[src/rtl/two_bit_1to4_demux_reg_pkg.sv]
// Shared constants and helpers for the registered 1-to-4 demultiplexer.
package two_bit_1to4_demux_reg_pkg;

    localparam int NCH   = 4;
    localparam int SEL_W = 2;

    typedef logic [SEL_W-1:0] sel_t;

    localparam sel_t CH_U = 2'd0;
    localparam sel_t CH_V = 2'd1;
    localparam sel_t CH_W = 2'd2;
    localparam sel_t CH_X = 2'd3;

    typedef enum logic {
        SEL_EXPLICIT = 1'b0,
        SEL_AUTO     = 1'b1
    } sel_mode_e;

    function automatic logic [NCH-1:0] chan_onehot(input sel_t ch);
        logic [NCH-1:0] oh;
        case (ch)
            CH_U:    oh = 4'b0001;
            CH_V:    oh = 4'b0010;
            CH_W:    oh = 4'b0100;
            CH_X:    oh = 4'b1000;
            default: oh = 4'b0000;
        endcase
        return oh;
    endfunction

    // The select width makes the round-robin wrap from 3 to 0 implicit.
    function automatic sel_t ptr_next(input sel_t p);
        return p + 2'd1;
    endfunction

endpackage

[src/rtl/two_bit_1to4_demux_reg_if.sv]
// Source and consumer handshake bundle of the 1-to-4 demultiplexer.
interface two_bit_1to4_demux_reg_if
    import two_bit_1to4_demux_reg_pkg::*;
#(
    parameter int WIDTH = 2
);

    logic [SEL_W-1:0] s;
    logic             auto;
    logic [WIDTH-1:0] d;
    logic             in_valid;
    logic             in_ready;
    logic [WIDTH-1:0] u;
    logic [WIDTH-1:0] v;
    logic [WIDTH-1:0] w;
    logic [WIDTH-1:0] x;
    logic [NCH-1:0]   out_valid;
    logic [NCH-1:0]   out_ack;
    logic [SEL_W-1:0] ptr;

    modport slave (
        input  s, auto, d, in_valid, out_ack,
        output in_ready, u, v, w, x, out_valid, ptr
    );

    modport master (
        output s, auto, d, in_valid, out_ack,
        input  in_ready, u, v, w, x, out_valid, ptr
    );

endinterface

[src/rtl/two_bit_1to4_demux_reg_slot.sv]
// Single-entry holding slot: a data register plus its valid flag.
module demux_slot #(
    parameter int WIDTH = 2
) (
    input  logic             Clock,
    input  logic             Resetn,
    input  logic             wr,
    input  logic             ack,
    input  logic [WIDTH-1:0] d,
    output logic [WIDTH-1:0] q,
    output logic             valid
);

    logic [WIDTH-1:0] r_q;
    logic             r_valid;
    logic [WIDTH-1:0] w_q_nxt;
    logic             w_valid_nxt;

    // A write wins over a same-cycle ack; data is held when the word is taken.
    always_comb begin
        w_q_nxt     = r_q;
        w_valid_nxt = r_valid;
        if (wr) begin
            w_q_nxt     = d;
            w_valid_nxt = 1'b1;
        end else if (ack && r_valid) begin
            w_valid_nxt = 1'b0;
        end else begin
            w_valid_nxt = r_valid;
        end
    end

    // Slot state register.
    always_ff @(posedge Clock or negedge Resetn) begin
        if (!Resetn) begin
            r_q     <= {WIDTH{1'b0}};
            r_valid <= 1'b0;
        end else begin
            r_q     <= w_q_nxt;
            r_valid <= w_valid_nxt;
        end
    end

    assign q     = r_q;
    assign valid = r_valid;

endmodule

[src/rtl/two_bit_1to4_demux_reg.sv]
// Registered 1-to-4 demultiplexer steering each accepted word into slot u/v/w/x.
module two_bit_1to4_demux_reg
    import two_bit_1to4_demux_reg_pkg::*;
#(
    parameter int WIDTH = 2
) (
    input  logic                     Clock,
    input  logic                     Resetn,
    two_bit_1to4_demux_reg_if.slave  bus
);

    sel_t             r_ptr;
    sel_t             w_ptr_nxt;
    sel_t             w_dest;
    logic             w_in_ready;
    logic             w_accept;
    logic [NCH-1:0]   w_wr;
    logic [NCH-1:0]   w_valid;
    logic [WIDTH-1:0] w_q [NCH];

    // Destination decode and ready: a full slot is writable only while it is being acked.
    always_comb begin
        w_dest = bus.s;
        if (sel_mode_e'(bus.auto) == SEL_AUTO) begin
            w_dest = r_ptr;
        end else begin
            w_dest = bus.s;
        end
        w_in_ready = Resetn & (~w_valid[w_dest] | bus.out_ack[w_dest]);
        w_accept   = bus.in_valid & w_in_ready;
        if (w_accept) begin
            w_wr = chan_onehot(w_dest);
        end else begin
            w_wr = 4'b0000;
        end
    end

    // Round-robin pointer advances only on accepts made in auto mode.
    always_comb begin
        w_ptr_nxt = r_ptr;
        if (w_accept && (sel_mode_e'(bus.auto) == SEL_AUTO)) begin
            w_ptr_nxt = ptr_next(r_ptr);
        end else begin
            w_ptr_nxt = r_ptr;
        end
    end

    // Pointer register.
    always_ff @(posedge Clock or negedge Resetn) begin
        if (!Resetn) begin
            r_ptr <= CH_U;
        end else begin
            r_ptr <= w_ptr_nxt;
        end
    end

    for (genvar gi = 0; gi < NCH; gi++) begin : g_slot
        demux_slot #(
            .WIDTH (WIDTH)
        ) u_slot (
            .Clock  (Clock),
            .Resetn (Resetn),
            .wr     (w_wr[gi]),
            .ack    (bus.out_ack[gi]),
            .d      (bus.d),
            .q      (w_q[gi]),
            .valid  (w_valid[gi])
        );
    end

    assign bus.u         = w_q[CH_U];
    assign bus.v         = w_q[CH_V];
    assign bus.w         = w_q[CH_W];
    assign bus.x         = w_q[CH_X];
    assign bus.out_valid = w_valid;
    assign bus.ptr       = r_ptr;
    assign bus.in_ready  = w_in_ready;

endmodule
[src/flat_wrapper.sv]
// flat-port wrapper written by rule: the top's interface ports become plain ports
module two_bit_1to4_demux_reg_flat import two_bit_1to4_demux_reg_pkg::*;
#(
    parameter int WIDTH = 2
)
  (Clock, Resetn, bus_s, bus_auto, bus_d, bus_in_valid, bus_out_ack, bus_in_ready, bus_u, bus_v, bus_w, bus_x, bus_out_valid, bus_ptr);
  two_bit_1to4_demux_reg_if #(.WIDTH(WIDTH)) bus_i ();
  input  logic Clock;
  input  logic Resetn;
  input wire logic [$bits(bus_i.s)-1:0] bus_s;
  input wire logic [$bits(bus_i.auto)-1:0] bus_auto;
  input wire logic [$bits(bus_i.d)-1:0] bus_d;
  input wire logic [$bits(bus_i.in_valid)-1:0] bus_in_valid;
  input wire logic [$bits(bus_i.out_ack)-1:0] bus_out_ack;
  output wire logic [$bits(bus_i.in_ready)-1:0] bus_in_ready;
  output wire logic [$bits(bus_i.u)-1:0] bus_u;
  output wire logic [$bits(bus_i.v)-1:0] bus_v;
  output wire logic [$bits(bus_i.w)-1:0] bus_w;
  output wire logic [$bits(bus_i.x)-1:0] bus_x;
  output wire logic [$bits(bus_i.out_valid)-1:0] bus_out_valid;
  output wire logic [$bits(bus_i.ptr)-1:0] bus_ptr;
  assign bus_i.s = bus_s;
  assign bus_i.auto = bus_auto;
  assign bus_i.d = bus_d;
  assign bus_i.in_valid = bus_in_valid;
  assign bus_i.out_ack = bus_out_ack;
  assign bus_in_ready = bus_i.in_ready;
  assign bus_u = bus_i.u;
  assign bus_v = bus_i.v;
  assign bus_w = bus_i.w;
  assign bus_x = bus_i.x;
  assign bus_out_valid = bus_i.out_valid;
  assign bus_ptr = bus_i.ptr;
  two_bit_1to4_demux_reg #(.WIDTH(WIDTH)) u_core (.Clock(Clock), .Resetn(Resetn), .bus(bus_i));
endmodule
[config.mk]
export PLATFORM = ihp-sg13g2
export DESIGN_NAME = two_bit_1to4_demux_reg_flat
export DESIGN_NICKNAME = d
export VERILOG_FILES = /design/src/rtl/two_bit_1to4_demux_reg_pkg.sv /design/src/rtl/two_bit_1to4_demux_reg_if.sv /design/src/rtl/two_bit_1to4_demux_reg_slot.sv /design/src/rtl/two_bit_1to4_demux_reg.sv /design/src/flat_wrapper.sv
export SDC_FILE = /design/constraint.sdc
export NUM_CORES = 1
export LEC_CHECK = 0
export ABC_AREA = 1
export BUFFER_PORTS_ARGS = -buffer_cell sg13g2_buf_2
export CORE_AREA = 25 25 88 91
export DETAILED_ROUTE_END_ITERATION = 12
export DIE_AREA = 0 0 113 116
export PLACE_DENSITY = 0.67
export SYNTH_ARGS = -nofsm -noshare
export SYNTH_HDL_FRONTEND = slang
export SYNTH_HIERARCHICAL = 1
export SYNTH_SLANG_ARGS = --single-unit
[constraint.sdc]
create_clock -name Clock -period 1.37 [get_ports Clock]
set_input_delay 0.137 -clock Clock [delete_from_list [all_inputs] [get_ports Clock]]
set_output_delay 0.137 -clock Clock [all_outputs]
set_load 0.005 [all_outputs]
[ihp-sg13g2_excerpts/config.mk]
# Some lines of ihp-sg13g2/config.mk
# A value set with ?= is a default, which the design's own settings replace.
export DONT_USE_CELLS += \
sg13g2_lgcp_1 \
sg13g2_sighold \
sg13g2_slgcp_1 \
sg13g2_dfrbp_2
export IO_PLACER_V ?= Metal2
export IO_PLACER_H ?= Metal3
export MIN_ROUTING_LAYER    ?= Metal2
export MAX_ROUTING_LAYER    ?= Metal5
[ihp-sg13g2_excerpts/tech.lef]
# Some lines of ihp-sg13g2/lef/sg13g2_tech.lef
LAYER Metal2
  TYPE ROUTING ;
  DIRECTION VERTICAL ;
  PITCH 0.48 ;
  WIDTH 0.20 ;
END Metal2
LAYER Metal3
  TYPE ROUTING ;
  DIRECTION HORIZONTAL ;
  PITCH 0.42 ;
  WIDTH 0.20 ;
END Metal3
LAYER Metal4
  TYPE ROUTING ;
  DIRECTION VERTICAL ;
  PITCH 0.48 ;
  WIDTH 0.20 ;
END Metal4
LAYER Metal5
  TYPE ROUTING ;
  DIRECTION HORIZONTAL ;
  PITCH 0.42 ;
  WIDTH 0.20 ;
END Metal5
# Some lines of ihp-sg13g2/lef/sg13g2_stdcell.lef
SITE CoreSite
  CLASS CORE ;
  SIZE 0.48 BY 3.78 ;
END CoreSite
[ihp-sg13g2_excerpts/setRC.tcl]
# Some lines of ihp-sg13g2/setRC.tcl
# Resistance in kohm and capacitance in pF, per um of wire. Final timing uses extracted values instead.
set_layer_rc -layer Metal2 -resistance 2.53519E-03 -capacitance 1.69121E-04
set_layer_rc -layer Metal3 -resistance 1.54329E-03 -capacitance 1.82832E-04
set_layer_rc -layer Metal4 -resistance 6.31424E-04 -capacitance 1.66454E-04
set_layer_rc -layer Metal5 -resistance 6.84051E-04 -capacitance 8.57431E-05
set_wire_rc -signal -resistance 2.07259E-03 -capacitance 1.73072E-04
set_wire_rc -clock -resistance 2.48603E-03 -capacitance 1.44812E-04
[ihp-sg13g2_excerpts/cells.lib]
/* Excerpt of the cell library that the flow read, with its values unchanged. Cells: for some kinds
   of gate, the type with the most total area after synthesis (run 1). It also covers part of the
   worst setup path after synthesis (run 1). Delay tables are given for some arcs of that path, cut
   to the rows and columns near its slews and loads. The other tables are samples, cut to their
   first index points. Other cells, attributes and tables are omitted. */
/* ihp-sg13g2/lib/sg13g2_stdcell_typ_1p20V_25C.lib */
library (sg13g2_stdcell_typ_1p20V_25C) {
  delay_model : table_lookup;
  capacitive_load_unit (1,pf);
  leakage_power_unit : "1pW";
  time_unit : "1ns";
  voltage_unit : "1V";
  nom_temperature : 25;
  nom_voltage : 1.2;
  operating_conditions (sg13g2_stdcell_typ_1p20V_25C) {
    process : 1;
    temperature : 25;
    voltage : 1.2;
  }
  power_lut_template (POWER_7x7ds1) {
    variable_1 : input_transition_time;
    variable_2 : total_output_net_capacitance;
  }
  lu_table_template (TIMING_DELAY_7x7ds1) {
    variable_1 : input_net_transition;
    variable_2 : total_output_net_capacitance;
  }
  power_lut_template (passive_POWER_7x1ds1) {
    variable_1 : input_transition_time;
  }
  cell (sg13g2_a21oi_2) {
    area : 14.5152;
    pin (Y) {
      direction : "output";
      function : "!((A1*A2)+B1)";
      timing () {
        related_pin : "A1";
        timing_sense : negative_unate;
        timing_type : combinational;
        cell_rise (TIMING_DELAY_7x7ds1) {
          index_1 ("0.0186, 0.0966, 0.174, 0.3294");
          index_2 ("0.001, 0.0468");
          values ( \
            "0.0426892, 0.17852", \
            "0.0672979, 0.210893", \
            "0.0802396, 0.238021", \
            "0.0951889, 0.285704" \
          );
        }
      }
    }
    pin (A1) {
      direction : "input";
      capacitance : 0.00581304;
      rise_capacitance : 0.00575811;
      fall_capacitance : 0.00586796;
    }
    pin (A2) {
      direction : "input";
      capacitance : 0.00608028;
      rise_capacitance : 0.00617136;
      fall_capacitance : 0.0059892;
    }
    pin (B1) {
      direction : "input";
      capacitance : 0.00564011;
      rise_capacitance : 0.00578165;
      fall_capacitance : 0.00549856;
    }
  }
  cell (sg13g2_dfrbpq_1) {
    area : 48.9888;
    cell_leakage_power : 510.516;
    pin (Q) {
      direction : "output";
      function : "IQ";
      timing () {
        related_pin : "CLK";
        timing_sense : non_unate;
        timing_type : rising_edge;
        cell_rise (TIMING_DELAY_7x7ds1) {
          index_1 ("0.0186, 0.0966");
          index_2 ("0.001, 0.0234, 0.039");
          values ( \
            "0.156312, 0.221556, 0.264872", \
            "0.193883, 0.259702, 0.303134" \
          );
        }
      }
    }
    pin (CLK) {
      direction : "input";
      capacitance : 0.00276968;
      rise_capacitance : 0.00296935;
      fall_capacitance : 0.00253673;
      internal_power () {
        rise_power (passive_POWER_7x1ds1) {
          index_1 ("0.0186, 0.0966");
          values ( \
            "0.0110468, 0.0106605" \
          );
        }
      }
    }
    pin (D) {
      direction : "input";
      capacitance : 0.00141962;
      rise_capacitance : 0.00140953;
      fall_capacitance : 0.00142972;
    }
    pin (RESET_B) {
      direction : "input";
      capacitance : 0.00508666;
      rise_capacitance : 0.00509659;
      fall_capacitance : 0.00507838;
    }
    ff (IQ,IQN) {
      clear : "RESET_B'";
      clocked_on : "CLK";
      next_state : "D";
    }
  }
  cell (sg13g2_inv_1) {
    area : 5.4432;
    cell_leakage_power : 63.0032;
    pin (Y) {
      direction : "output";
      function : "!(A)";
      timing () {
        related_pin : "A";
        timing_sense : negative_unate;
        timing_type : combinational;
        cell_fall (TIMING_DELAY_7x7ds1) {
          index_1 ("0.0186, 0.0966, 0.174");
          index_2 ("0.001, 0.0234");
          values ( \
            "0.0198838, 0.0721482", \
            "0.0396842, 0.11785", \
            "0.0504068, 0.151895" \
          );
        }
      }
    }
    pin (A) {
      direction : "input";
      capacitance : 0.00286745;
      rise_capacitance : 0.0029192;
      fall_capacitance : 0.00281571;
    }
  }
  cell (sg13g2_nand2_1) {
    area : 7.2576;
    pin (Y) {
      direction : "output";
      function : "!(A*B)";
      timing () {
        related_pin : "A";
        timing_sense : negative_unate;
        timing_type : combinational;
        cell_fall (TIMING_DELAY_7x7ds1) {
          index_1 ("0.0966, 0.174, 0.3294");
          index_2 ("0.001, 0.0234");
          values ( \
            "0.0529312, 0.165599", \
            "0.0657727, 0.201198", \
            "0.083334, 0.257155" \
          );
        }
      }
    }
    pin (A) {
      direction : "input";
      capacitance : 0.00288593;
      rise_capacitance : 0.00292764;
      fall_capacitance : 0.00284422;
    }
    pin (B) {
      direction : "input";
      capacitance : 0.00297812;
      rise_capacitance : 0.00309603;
      fall_capacitance : 0.0028602;
    }
  }
  cell (sg13g2_nand2_2) {
    area : 10.8864;
    cell_leakage_power : 160.595;
    pin (Y) {
      direction : "output";
      function : "!(A*B)";
      timing () {
        related_pin : "B";
        timing_sense : negative_unate;
        timing_type : combinational;
        cell_rise (TIMING_DELAY_7x7ds1) {
          index_1 ("0.0186, 0.0966");
          index_2 ("0.001, 0.0468");
          values ( \
            "0.0246127, 0.0903247", \
            "0.0487727, 0.133504" \
          );
        }
      }
      internal_power () {
        related_pin : "B";
        rise_power (POWER_7x7ds1) {
          index_1 ("0.0186, 0.0966, 0.174");
          index_2 ("0.001, 0.0468");
          values ( \
            "0.0038376, 0.00416932", \
            "0.00355756, 0.00389618", \
            "0.00382455, 0.003821" \
          );
        }
      }
    }
    pin (A) {
      direction : "input";
      capacitance : 0.00559162;
      rise_capacitance : 0.00568422;
      fall_capacitance : 0.00549903;
    }
    pin (B) {
      direction : "input";
      capacitance : 0.00571313;
      rise_capacitance : 0.00595231;
      fall_capacitance : 0.00547395;
    }
  }
  cell (sg13g2_nor2b_1) {
    area : 9.072;
    cell_leakage_power : 130.258;
    pin (Y) {
      direction : "output";
      function : "!(A+!B_N)";
    }
    pin (A) {
      direction : "input";
      capacitance : 0.00292348;
      rise_capacitance : 0.00299738;
      fall_capacitance : 0.00284958;
    }
    pin (B_N) {
      direction : "input";
      capacitance : 0.00226593;
      rise_capacitance : 0.00229613;
      fall_capacitance : 0.00223574;
    }
  }
  cell (sg13g2_nor3_1) {
    area : 9.072;
    pin (Y) {
      direction : "output";
      function : "!(A+B+C)";
      timing () {
        related_pin : "C";
        timing_sense : negative_unate;
        timing_type : combinational;
        cell_rise (TIMING_DELAY_7x7ds1) {
          index_1 ("0.0186, 0.0966, 0.174");
          index_2 ("0.001, 0.0234");
          values ( \
            "0.05497, 0.255903", \
            "0.079928, 0.28532", \
            "0.0963977, 0.315647" \
          );
        }
      }
    }
    pin (A) {
      direction : "input";
      capacitance : 0.00301098;
      rise_capacitance : 0.00297013;
      fall_capacitance : 0.00305182;
    }
    pin (B) {
      direction : "input";
      capacitance : 0.00302226;
      rise_capacitance : 0.00301265;
      fall_capacitance : 0.00303188;
    }
    pin (C) {
      direction : "input";
      capacitance : 0.00289876;
      rise_capacitance : 0.00297618;
      fall_capacitance : 0.00282134;
    }
  }
}
== Cells and area after synthesis (run 1), for the excerpt's cell types ==
{| class="wikitable"
|+ Cells by type
! cell type !! number !! area of all instances (µm²)
|-
| dfrbpq_1 || 14 || 685.8
|-
| nand2_2 || 24 || 261.3
|-
| nand2_1 || 20 || 145.2
|-
| inv_1 || 8 || 43.5
|-
| nor2b_1 || 4 || 36.3
|-
| nor3_1 || 4 || 36.3
|-
| a21oi_2 || 1 || 14.5
|-
| types not in the excerpt (7) || 16 || 166.9
|-
| all cells || 91 || 1389.8
|}

== Cell delays on the worst setup path before layout (run 1) ==
OpenSTA, ideal clock, no wires.

* Path kind: reg-to-reg
* Launch clock arrival: 0.0000 ns

{| class="wikitable"
|+ Arc by arc
! cell type !! arc !! transitions !! slew at the input (ns) !! fanout !! output load (pF) !! cell delay (ns) !! arrival at the output (ns)
|-
| dfrbpq_1 || CLK->Q || rise->rise || 0.0000 || 4 || 0.0162 || 0.1916 || 0.1916
|-
| inv_1 || A->Y || rise->fall || 0.0756 || 1 || 0.0028 || 0.0402 || 0.2318
|-
| nand2_1 || A->Y || fall->rise || 0.0264 || 1 || 0.0057 || 0.0388 || 0.2706
|-
| nand2b_2 || B->Y || rise->fall || 0.0345 || 4 || 0.0145 || 0.0630 || 0.3336
|-
| inv_2 || A->Y || fall->rise || 0.0578 || 3 || 0.0091 || 0.0400 || 0.3735
|-
| nand3_1 || C->Y || rise->fall || 0.0331 || 2 || 0.0087 || 0.1089 || 0.4824
|-
| a21oi_2 || A1->Y || fall->rise || 0.0976 || 4 || 0.0165 || 0.1161 || 0.5985
|-
| nand2_2 || A->Y || rise->fall || 0.0984 || 4 || 0.0113 || 0.0763 || 0.6748
|-
| nor3_1 || C->Y || fall->rise || 0.0587 || 3 || 0.0203 || 0.2429 || 0.9177
|-
| nand2_1 || A->Y || rise->fall || 0.2872 || 1 || 0.0055 || 0.1112 || 1.0289
|-
| nand2_2 || B->Y || fall->rise || 0.0865 || 1 || 0.0014 || 0.0464 || 1.0753
|}

* Arrival time: 1.0753 ns
* Data required time: 1.2510 ns
* Path slack: 0.1757 ns

==> summary.txt, run 1 <==
Status: completed
Reg2Reg Setup Slack: 0.16 ns
Worst VDD drop: 4.555 mV
Pre-antenna DRT Iters: 4
Power, Total: 1.331 mW
FF+latch area: 689.5 sq um
Sequential-to-total area share from yosys stat: 0.4935
Skew-Pair Late Insertion Delay: 0.17 ns
Netlist cell types: 14
Vias: 632
Fmax: 823.3 MHz
Area growth, synth to finish: 22.58%
Hold-fix buffers, CTS: 0
Setup crit end kind: flip-flop
Syn_area_per_cell: 15.27 sq um
Largest net degree at the start of global routing: 9
RSZ-0062 raised after global routing: false
First-pass GRT wire length: 4140 um
GP Congestion: 0.4971
Root buffer cell: buf_2
Top cell type by total area after synthesis: dfrbpq_1
Final #Nets: 140
Crit share post-route: 0.8866
Critical path launch point type: flip-flop
Data arrival, critical path: 1.28 ns
Maximum clock insertion buffer count: 2
Worst slew pin tran: 0.2313 ns
Starting Density: 0.3466
Layout Skew: 0.001641 ns
Clk sinks: 14
Commonest cells in the netlist: nand2_2 (24), nand2_1 (20), dfrbpq_1 (14)
Syn Nets: 103
Antenna violations before repair: 0
Multi-input logic area: 602.4 sq um
DP Area: 1669 sq um
Top FF cell, synth: dfrbpq_1
Tap Count: 0
Die area: 13110 sq um
Pins Over Slew Limit: 0
Worst EP required: 1.43 ns
Yosys warning count: 8
Final wirelength: 2731 um
Post-layout min period: 1.215 ns
IO Pins: 27
Count leader, synth: nand2_2
Fill cells: 263
PD cells: 781.3 nW/um^2
Post-route cell area: 1704 sq um
CP peak stage delay: 0.22 ns
P_leak: 150.7 nW
CTS Buf Count: 3
Setup TNS: 0 ns
Crit-path cells: inv_1, nand2_1, nand2b_2, inv_2, nand3_1, a21oi_2, nand2_2, nor3_1, buf_1, nand2_1, nand2_2
Post_cts resized: 0
Critical Path Fanout Max: 4
Post-CTS Setup Inserts: 0
Top cells by area, synth: dfrbpq_1 (49%), nand2_2 (19%), nand2_1 (10%)
Die Wd: 113 um
Hpwl dp: 2336 um
Core area: 4010 sq um
Worst slew margin: 0.9077
WL/cell: 21.67 um
Post-route ant nets: 0
Path type of the worst min-delay path: primary input to flip-flop
Tot GR Track Use: 0.02982
Initial DRC count: 35
Vias in the first global route: 674
Max-fanout violation count: 0
Max-Cap Viols: 0
Detailed-route DRC error count: 0
Row cnt: 17
H-tree depth: 1
Via density: 5.016
CP max-delay cell: dfrbpq_2
Die H: 116 um
Grt ovf: 0
Mapped cell area: 1390 sq um
Clock transition at path regs: 0.07 ns
Setup CP Type: flip-flop to flip-flop
Ant. Diodes: 0
TritonCTS clock tree: done
Top-area cell type share of the netlist area: 0.4935
Synthesized flop and latch total: 14
Port bufs: 26
Final Hold Fails: 0
Share of cells above drive strength 1: 0.5238
Post-Syn Instances: 91
Final setup vio count: 0
-- cell type report --
cell class,instances,area share
Sequential cell,14,0.4047
Clock buffer,3,0.01597
Multi-Input combinational cell,63,0.3536
Inverter,14,0.05964
Timing Repair Buffer,32,0.1661
-- report_power, final --
part | total [mW] | switching (mW) | internal [mW]
combinational | 0.370 | 0.175 | 0.194
sequential | 0.840 | 0.0727 | 0.768
clock | 0.121 | 0.0769 | 0.0441
-- layer usage --
layer   wire [um]  vias up  GRT usage
Metal3       1433        0    0.05403
Metal2       1298      273    0.06610
Metal4          0        0          0
Metal1          -      359          -
Metal5          0        -          0
-- path summary, 6_finish.rpt --
kind | start | to | depth (start not counted)
min | bus_out_ack[0] | u_core/g_slot[0].u_slot/valid | 4
max | u_core/bus.ptr[1] | u_core/g_slot[2].u_slot/q[1] | 11
max in group asynchronous | Resetn | u_core/g_slot[1].u_slot/q[1] | 3
max reg2reg | u_core/bus.ptr[1] | u_core/g_slot[2].u_slot/q[1] | 11
min reg2reg | u_core/g_slot[2].u_slot/q[1] | u_core/g_slot[2].u_slot/q[1] | 2
min in group asynchronous | Resetn | u_core/g_slot[0].u_slot/valid | 2
-- cell families (layout without fill, tap and decap cells) --
family | after synthesis | after routing | share of synthesized area
simple gates | 61 | 61 | 0.4125
flops | 14 | 14 | 0.4935
buf+inv | 14 | 49 | 0.07311
compound gates | 1 | 1 | 0.01044
xor+xnor | 1 | 1 | 0.01044
-- through the flow --
step                setup slack, ns    util  hold WS, ns  cells
floorplan                    0.1757       -       0.2315     91
global placement             0.1102  0.4163       0.2765    123
detailed placement          0.06006  0.4163       0.2777    123
CTS                         0.08424  0.4231       0.1340    126
global route                0.01078  0.4249       0.1304    126
finish                       0.1554  0.4249       0.1408    126
-- worst max-delay path: cells and delay by family, from the launching register on --
family          cells  cell delay, ns
compound gates      1            0.12
flops               1            0.22
simple gates        7            0.53
buf+inv             3            0.24
-- layout by cell type (no fill, tap or decap) --
cell type   n
dfrbpq_2    2
buf_2      31
nand4_1     3
nand3_1     4
inv_4       4
a21oi_2     1
nand2_2    24
inv_1       8
dfrbpq_1   12
nor3_1      4
xor2_1      1
buf_1       4
nand2_1    20
nand2b_2    1
nor2_2      1
nor2b_1     4
inv_2       2
-- state kept, by name (all words and copies together) (netlist names) --
signal and cells:
u_core/bus.ptr 2, u_core/g_slot.u_slot/q 8, u_core/g_slot.u_slot/valid 4
Note: power is estimated with default switching activity, not from simulation.
==> inputs of run 2 (changes only) <==
Settings changed: CELL_PAD_IN_SITES_DETAIL_PLACEMENT set to 0, CELL_PAD_IN_SITES_GLOBAL_PLACEMENT set to 1, PLACE_DENSITY 0.67 to 0.82.
==> run 2 against run 1 <==
Effect of this change:
- sequential cell count is the same
- clock skew grew 0.0053 ns
- maximum frequency shrank 4.4%
- critical endpoint is now u_core/g_slot[1].u_slot/q[1]
- core utilization is essentially flat
==> summary.txt, run 2 (synthesized netlist as in run 1, its figures left out) <==
P_int: 1.002 mW (-0.33%)
IO Pins: 27 (unchanged)
Worst slew margin: 0.9120 (+0.004249)
Setup crit end kind: flip-flop
Tap Count: 0 (unchanged)
Core area: 4010 sq um (unchanged)
Worst slew pin tran: 0.2207 ns (-0.01065 ns)
Skew-Pair Late Insertion Delay: 0.18 ns (about the same)
Worst EP required: 1.43 ns (about the same)
Worst setup endpoint: u_core/g_slot[1].u_slot/q[1]
Via density: 5.111 (+1.9%)
Detailed-route DRC error count: 0 (unchanged)
Register-to-Register Path Depth: 10 (-1)
Clock network power share: 0.092 (about the same)
Post-layout min period: 1.270 ns (+0.05550 ns)
Layout Skew: 0.006969 ns (+0.005328 ns)
R2R Path End: u_core/g_slot[1].u_slot/q[1]
Area growth, synth to finish: 22.45%
RSZ-0062 raised after global routing: true
Final #Nets: 140 (unchanged)
PD cells: 784.1 nW/um^2 (+0.36%)
Crit share post-route: 0.9271 (+0.04051)
Clock transition at path regs: 0.08 ns (about the same)
First-pass GRT wire length: 4298 um (+3.8%)
Worst r2r src: u_core/bus.ptr[0]
Final wirelength: 2791 um (+2.2%)
H-tree depth: 1 (unchanged)
Sequential share of power: 0.629 (-0.002)
Grt ovf: 0 (unchanged)
Clk sinks: 14 (unchanged)
Largest net degree at the start of global routing: 9 (unchanged)
Post-route ant nets: 0 (unchanged)
Hold-fix buffers, CTS: 0 (unchanged)
Power, Total: 1.334 mW (+0.25%)
Initial DRC count: 43 (+23%)
Status: completed
Cells after DPL: 123 (unchanged)
Commonest non-fill, non-tap cells in the layout: buf_2 (31), nand2_2 (24), nand2_1 (20)
Die area: 13110 sq um (unchanged)
Path type of the worst min-delay path: primary input to flip-flop
Critical Path Fanout Max: 5 (+1)
Pre-antenna DRT Iters: 4 (unchanged)
Port bufs: 26 (unchanged)
Fin Hold WS: 0.1373 ns (-0.003523 ns)
Row cnt: 17 (unchanged)
Setup CP Type: flip-flop to flip-flop
Max-fanout violation count: 0 (unchanged)
Fin cells: 126 (unchanged)
TritonCTS clock tree: done
Reg2Reg Setup Slack: 0.1 ns (-0.06 ns)
GP Congestion: 0.5091 (+2.4%)
Maximum clock insertion buffer count: 2 (unchanged)
Data arrival, critical path: 1.33 ns (+0.05 ns)
Hpwl dp: 2405 um (+2.9%)
Final setup vio count: 0 (unchanged)
Pins Over Slew Limit: 0 (unchanged)
Critical path launch point type: flip-flop
Die H: 116 um (unchanged)
WHS Path Cells: 4 (unchanged)
Sw Ratio: 0.2487 (+0.004428)
Commonest non-fill, non-tap cell in the layout: buf_2
Post-CTS Setup Inserts: 0 (unchanged)
Switch Pwr: 0.3318 mW (+2.1%)
P_leak: 149.8 nW (-0.57%)
Final Hold Fails: 0 (unchanged)
Die Wd: 113 um (unchanged)
Vias in the first global route: 700 (+3.9%)
Max reg flops: 8 (unchanged)
Tot GR Track Use: 0.03029 (+0.0004697)
CP startpoint: u_core/bus.ptr[0]
Share of cells above drive strength 1: 0.5159 (-0.007937)
CTS Buf Count: 3 (unchanged)
Fmax: 787.3 MHz (-4.4%)
Worst VDD drop: 6.062 mV (+33%)
Root buffer cell: buf_2
Antenna violations before repair: 0 (unchanged)
Ant. Diodes: 0 (unchanged)
Part of the power in combinational logic: 0.279 (about the same)
Max-Cap Viols: 0 (unchanged)
Starting Density: 0.3466 (unchanged)
WL/cell: 22.15 um (+2.2%)
Vias: 644 (+1.9%)
Post_cts resized: 0 (unchanged)
-- run 2: cell types whose count changed in the layout (fill, tap and decap cells not counted) --
cell | before | now
dfrbpq_1 | 12 | 13
dfrbpq_2 | 2 | 1
-- run 2: critical path, cell delays in order, from the launching register on --
cell	delay, ns
dfrbpq_1	0.24
nand2_2	0.06
nand2_2	0.09
nand2_1	0.05
nand3_1	0.12
a21oi_2	0.14
nand2_2	0.09
nor3_1	0.12
buf_2	0.14
nand2_1	0.07
nand2_2	0.04
-- run 2: worst min-delay path by stage --
stage                                            start                             to  slack (ns)
after floorplan                                 Resetn              u_core/bus.ptr[0]        0.23
after global placement    u_core/g_slot[1].u_slot/q[1]   u_core/g_slot[1].u_slot/q[1]        0.28
after detailed placement  u_core/g_slot[2].u_slot/q[1]   u_core/g_slot[2].u_slot/q[1]        0.28
after CTS                               bus_out_ack[2]  u_core/g_slot[2].u_slot/valid        0.13
after global routing                    bus_out_ack[3]  u_core/g_slot[3].u_slot/valid        0.13
final                                   bus_out_ack[3]  u_core/g_slot[3].u_slot/valid        0.14
-- run 2: power groups by stage --
stage / combinational (mW) / clock [mW] / sequential [mW]
final: 0.373 / 0.122 / 0.839
after global routing: 0.420 / 0.143 / 0.853
after CTS: 0.384 / 0.130 / 0.838
after detailed placement: 0.384 / 0 / 0.849
after global placement: 0.373 / 0 / 0.846
after floorplan: 0.190 / 0 / 0.844
-- run 2: per-stage QoR --
step | utilization | setup TNS [ns] | instance area (sq um) | setup WS [ns]
2_1_floorplan | - | 0 | 1390 | 0.1757
3_3_place_gp | 0.4163 | 0 | 1669 | 0.09567
3_5_place_dp | 0.4163 | 0 | 1669 | 0.05025
4_1_cts | 0.4231 | 0 | 1696 | 0.05879
5_1_grt | 0.4244 | -0.003757 | 1702 | -0.003757
6_report | 0.4244 | 0 | 1702 | 0.09986
-- run 2: layout make-up --
class | instances | area, sq um
fill | 269 | 2308
timing repair buffer | 32 | 283.0
inverter | 14 | 101.6
clock buffer | 3 | 27.22
multi-input combinational | 63 | 602.4
sequential | 14 | 687.7
-- run 2: per-layer routing --
layer | wire length (um) | vias up | track usage
Metal1 | - | 360 | -
Metal2 | 1539 | 284 | 0.07700
Metal3 | 1252 | 0 | 0.04703
Metal4 | 0 | 0 | 0
Metal5 | 0 | - | 0
==> inputs of run 3 (changes only) <==
Settings changed: MAX_ROUTING_LAYER set to Metal4.
==> run 3 against run 2 <==
Effect of this change:
- total power barely moved
- die area unchanged
- worst setup slack improved by 0.014 ns
- via count shrank 0.16%
- clock power is essentially flat
- global-route usage grew 1.1 points
- clock skew is essentially flat
- critical path type unchanged
- sequential cell count is the same
- sequential power barely moved
- core utilization is the same
- non-clock buffer count stayed put
- wire length hardly changed
==> summary.txt, run 3 (synthesized netlist as in run 1, its figures left out) <==
Grt ovf: 0 (unchanged)
PD cells: 783.8 nW/um^2 (about the same)
P_leak: 149.8 nW (unchanged)
Final #Nets: 140 (unchanged)
Fin Hold WS: 0.1379 ns (+0.0006130 ns)
Metal2 wire length: 1531 um (-0.52%)
Core area: 4010 sq um (unchanged)
Hold-fix buffers, CTS: 0 (unchanged)
WL/cell: 22.16 um (about the same)
Port bufs: 26 (unchanged)
Worst r2r src: u_core/bus.ptr[0]
Critical Path Fanout Max: 5 (unchanged)
Antenna violations before repair: 0 (unchanged)
Die area: 13110 sq um (unchanged)
Post-CTS Setup Inserts: 0 (unchanged)
Register-to-Register Path Depth: 10 (unchanged)
CP startpoint: u_core/bus.ptr[0]
Path type of the worst min-delay path: primary input to flip-flop
IO Pins: 27 (unchanged)
Starting Density: 0.3466 (unchanged)
Maximum clock insertion buffer count: 2 (unchanged)
Post-route ant nets: 0 (unchanged)
Worst EP required: 1.43 ns (about the same)
Fmax: 795.8 MHz (+1.1%)
R2R Path End: u_core/g_slot[1].u_slot/q[1]
Layout Skew: 0.006655 ns (-0.0003142 ns)
Critical path launch point type: flip-flop
GP Congestion: 0.6292 (+24%)
Post-layout min period: 1.257 ns (-0.01357 ns)
RSZ-0062 raised after global routing: true
Crit share post-route: 0.9172 (-0.009903)
Initial DRC count: 47 (+9.3%)
Metal4 WL: 13 um (+13 um)
Max-Cap Viols: 0 (unchanged)
Clock transition at path regs: 0.08 ns (about the same)
Largest net degree at the start of global routing: 9 (unchanged)
Max-fanout violation count: 0 (unchanged)
Reg2Reg Setup Slack: 0.11 ns (about the same)
Pins Over Slew Limit: 0 (unchanged)
Vias: 643 (-0.16%)
Vias in the first global route: 704 (+0.57%)
Power, Total: 1.334 mW (about the same)
Share of cells above drive strength 1: 0.5159 (unchanged)
Tot GR Track Use: 0.04179 (+0.01150)
Final setup vio count: 0 (unchanged)
Commonest non-fill, non-tap cell in the layout: buf_2
Area growth, synth to finish: 22.45% (unchanged)
Worst setup endpoint: u_core/g_slot[1].u_slot/q[1]
Tap Count: 0 (unchanged)
Setup crit end kind: flip-flop
First-pass GRT wire length: 4320 um (+0.51%)
Fin cells: 126 (unchanged)
Ant. Diodes: 0 (unchanged)
Worst VDD drop: 6.083 mV (+0.36%)
Data arrival, critical path: 1.32 ns (about the same)
Metal3 wire length: 1246 um (-0.48%)
Status: completed
Die Wd: 113 um (unchanged)
CTS Buf Count: 3 (unchanged)
Cells after DPL: 123 (unchanged)
Post_cts resized: 0 (unchanged)
Via density: 5.103 (-0.16%)
Die H: 116 um (unchanged)
Hpwl dp: 2405 um (unchanged)
TritonCTS clock tree: done
Worst slew margin: 0.9109 (-0.001092)
Skew-Pair Late Insertion Delay: 0.18 ns (about the same)
H-tree depth: 1 (unchanged)
Final wirelength: 2792 um (about the same)
Root buffer cell: buf_2
Worst slew pin tran: 0.2234 ns (+0.002738 ns)
Pre-antenna DRT Iters: 4 (unchanged)
Clk sinks: 14 (unchanged)
Final Hold Fails: 0 (unchanged)
Fill cells: 269 (unchanged)
Max reg flops: 8 (unchanged)
Detailed-route DRC error count: 0 (unchanged)
WHS Path Cells: 4 (unchanged)
Setup CP Type: flip-flop to flip-flop
Commonest non-fill, non-tap cells in the layout: buf_2 (31), nand2_2 (24), nand2_1 (20)
Row cnt: 17 (unchanged)
## run 3: worst min-delay path by stage
stage	to	slack, ns	startpoint
2_1_floorplan	u_core/bus.ptr[0]	0.23	Resetn
3_3_place_gp	u_core/g_slot[1].u_slot/q[1]	0.28	u_core/g_slot[1].u_slot/q[1]
3_5_place_dp	u_core/g_slot[2].u_slot/q[1]	0.28	u_core/g_slot[2].u_slot/q[1]
4_1_cts	u_core/g_slot[2].u_slot/valid	0.13	bus_out_ack[2]
5_1_grt	u_core/g_slot[3].u_slot/valid	0.13	bus_out_ack[3]
6_report	u_core/g_slot[3].u_slot/valid	0.14	bus_out_ack[3]
## run 3: cell type report
| cell class | instances | area [sq um] | share of cell area |
|---|---|---|---|
| Timing Repair Buffer | 32 | 283.0 | 0.1663 |
| Multi-Input combinational cell | 63 | 602.4 | 0.3539 |
| Sequential cell | 14 | 687.7 | 0.4041 |
| Clock buffer | 3 | 27.22 | 0.01599 |
| Inverter | 14 | 101.6 | 0.05970 |
## run 3: where the power goes
part | switching, mW | internal, mW
registers | 0.0748 | 0.765
logic | 0.179 | 0.194
clock network | 0.0780 | 0.0441
## run 3: worst max-delay path: stages, from the launching register on
cell and delay (ns):
dfrbpq_1 0.24, nand2_2 0.06, nand2_2 0.09, nand2_1 0.05, nand3_1 0.11, a21oi_2 0.14
nand2_2 0.09, nor3_1 0.12, buf_2 0.13, nand2_1 0.07, nand2_2 0.04
## run 3: metal layers
| layer | part of all wire | GRT usage | vias to the layer above |
|---|---|---|---|
| Metal3 | 0.45 | 0.04703 | 4 |
| Metal1 | - | - | 359 |
| Metal5 | 0 | - | - |
| Metal2 | 0.55 | 0.07700 | 280 |
| Metal4 | 0.0047 | 0 | 0 |
## run 3: through the flow
| step | TNS [ns] | util | area (sq um) | setup slack [ns] |
|---|---|---|---|---|
| after floorplan | 0 | - | 1390 | 0.1757 |
| after global placement | 0 | 0.4163 | 1669 | 0.09567 |
| after detailed placement | 0 | 0.4163 | 1669 | 0.05025 |
| after CTS | 0 | 0.4231 | 1696 | 0.05879 |
| after global routing | -0.003757 | 0.4244 | 1702 | -0.003757 |
| final | 0 | 0.4244 | 1702 | 0.1134 |
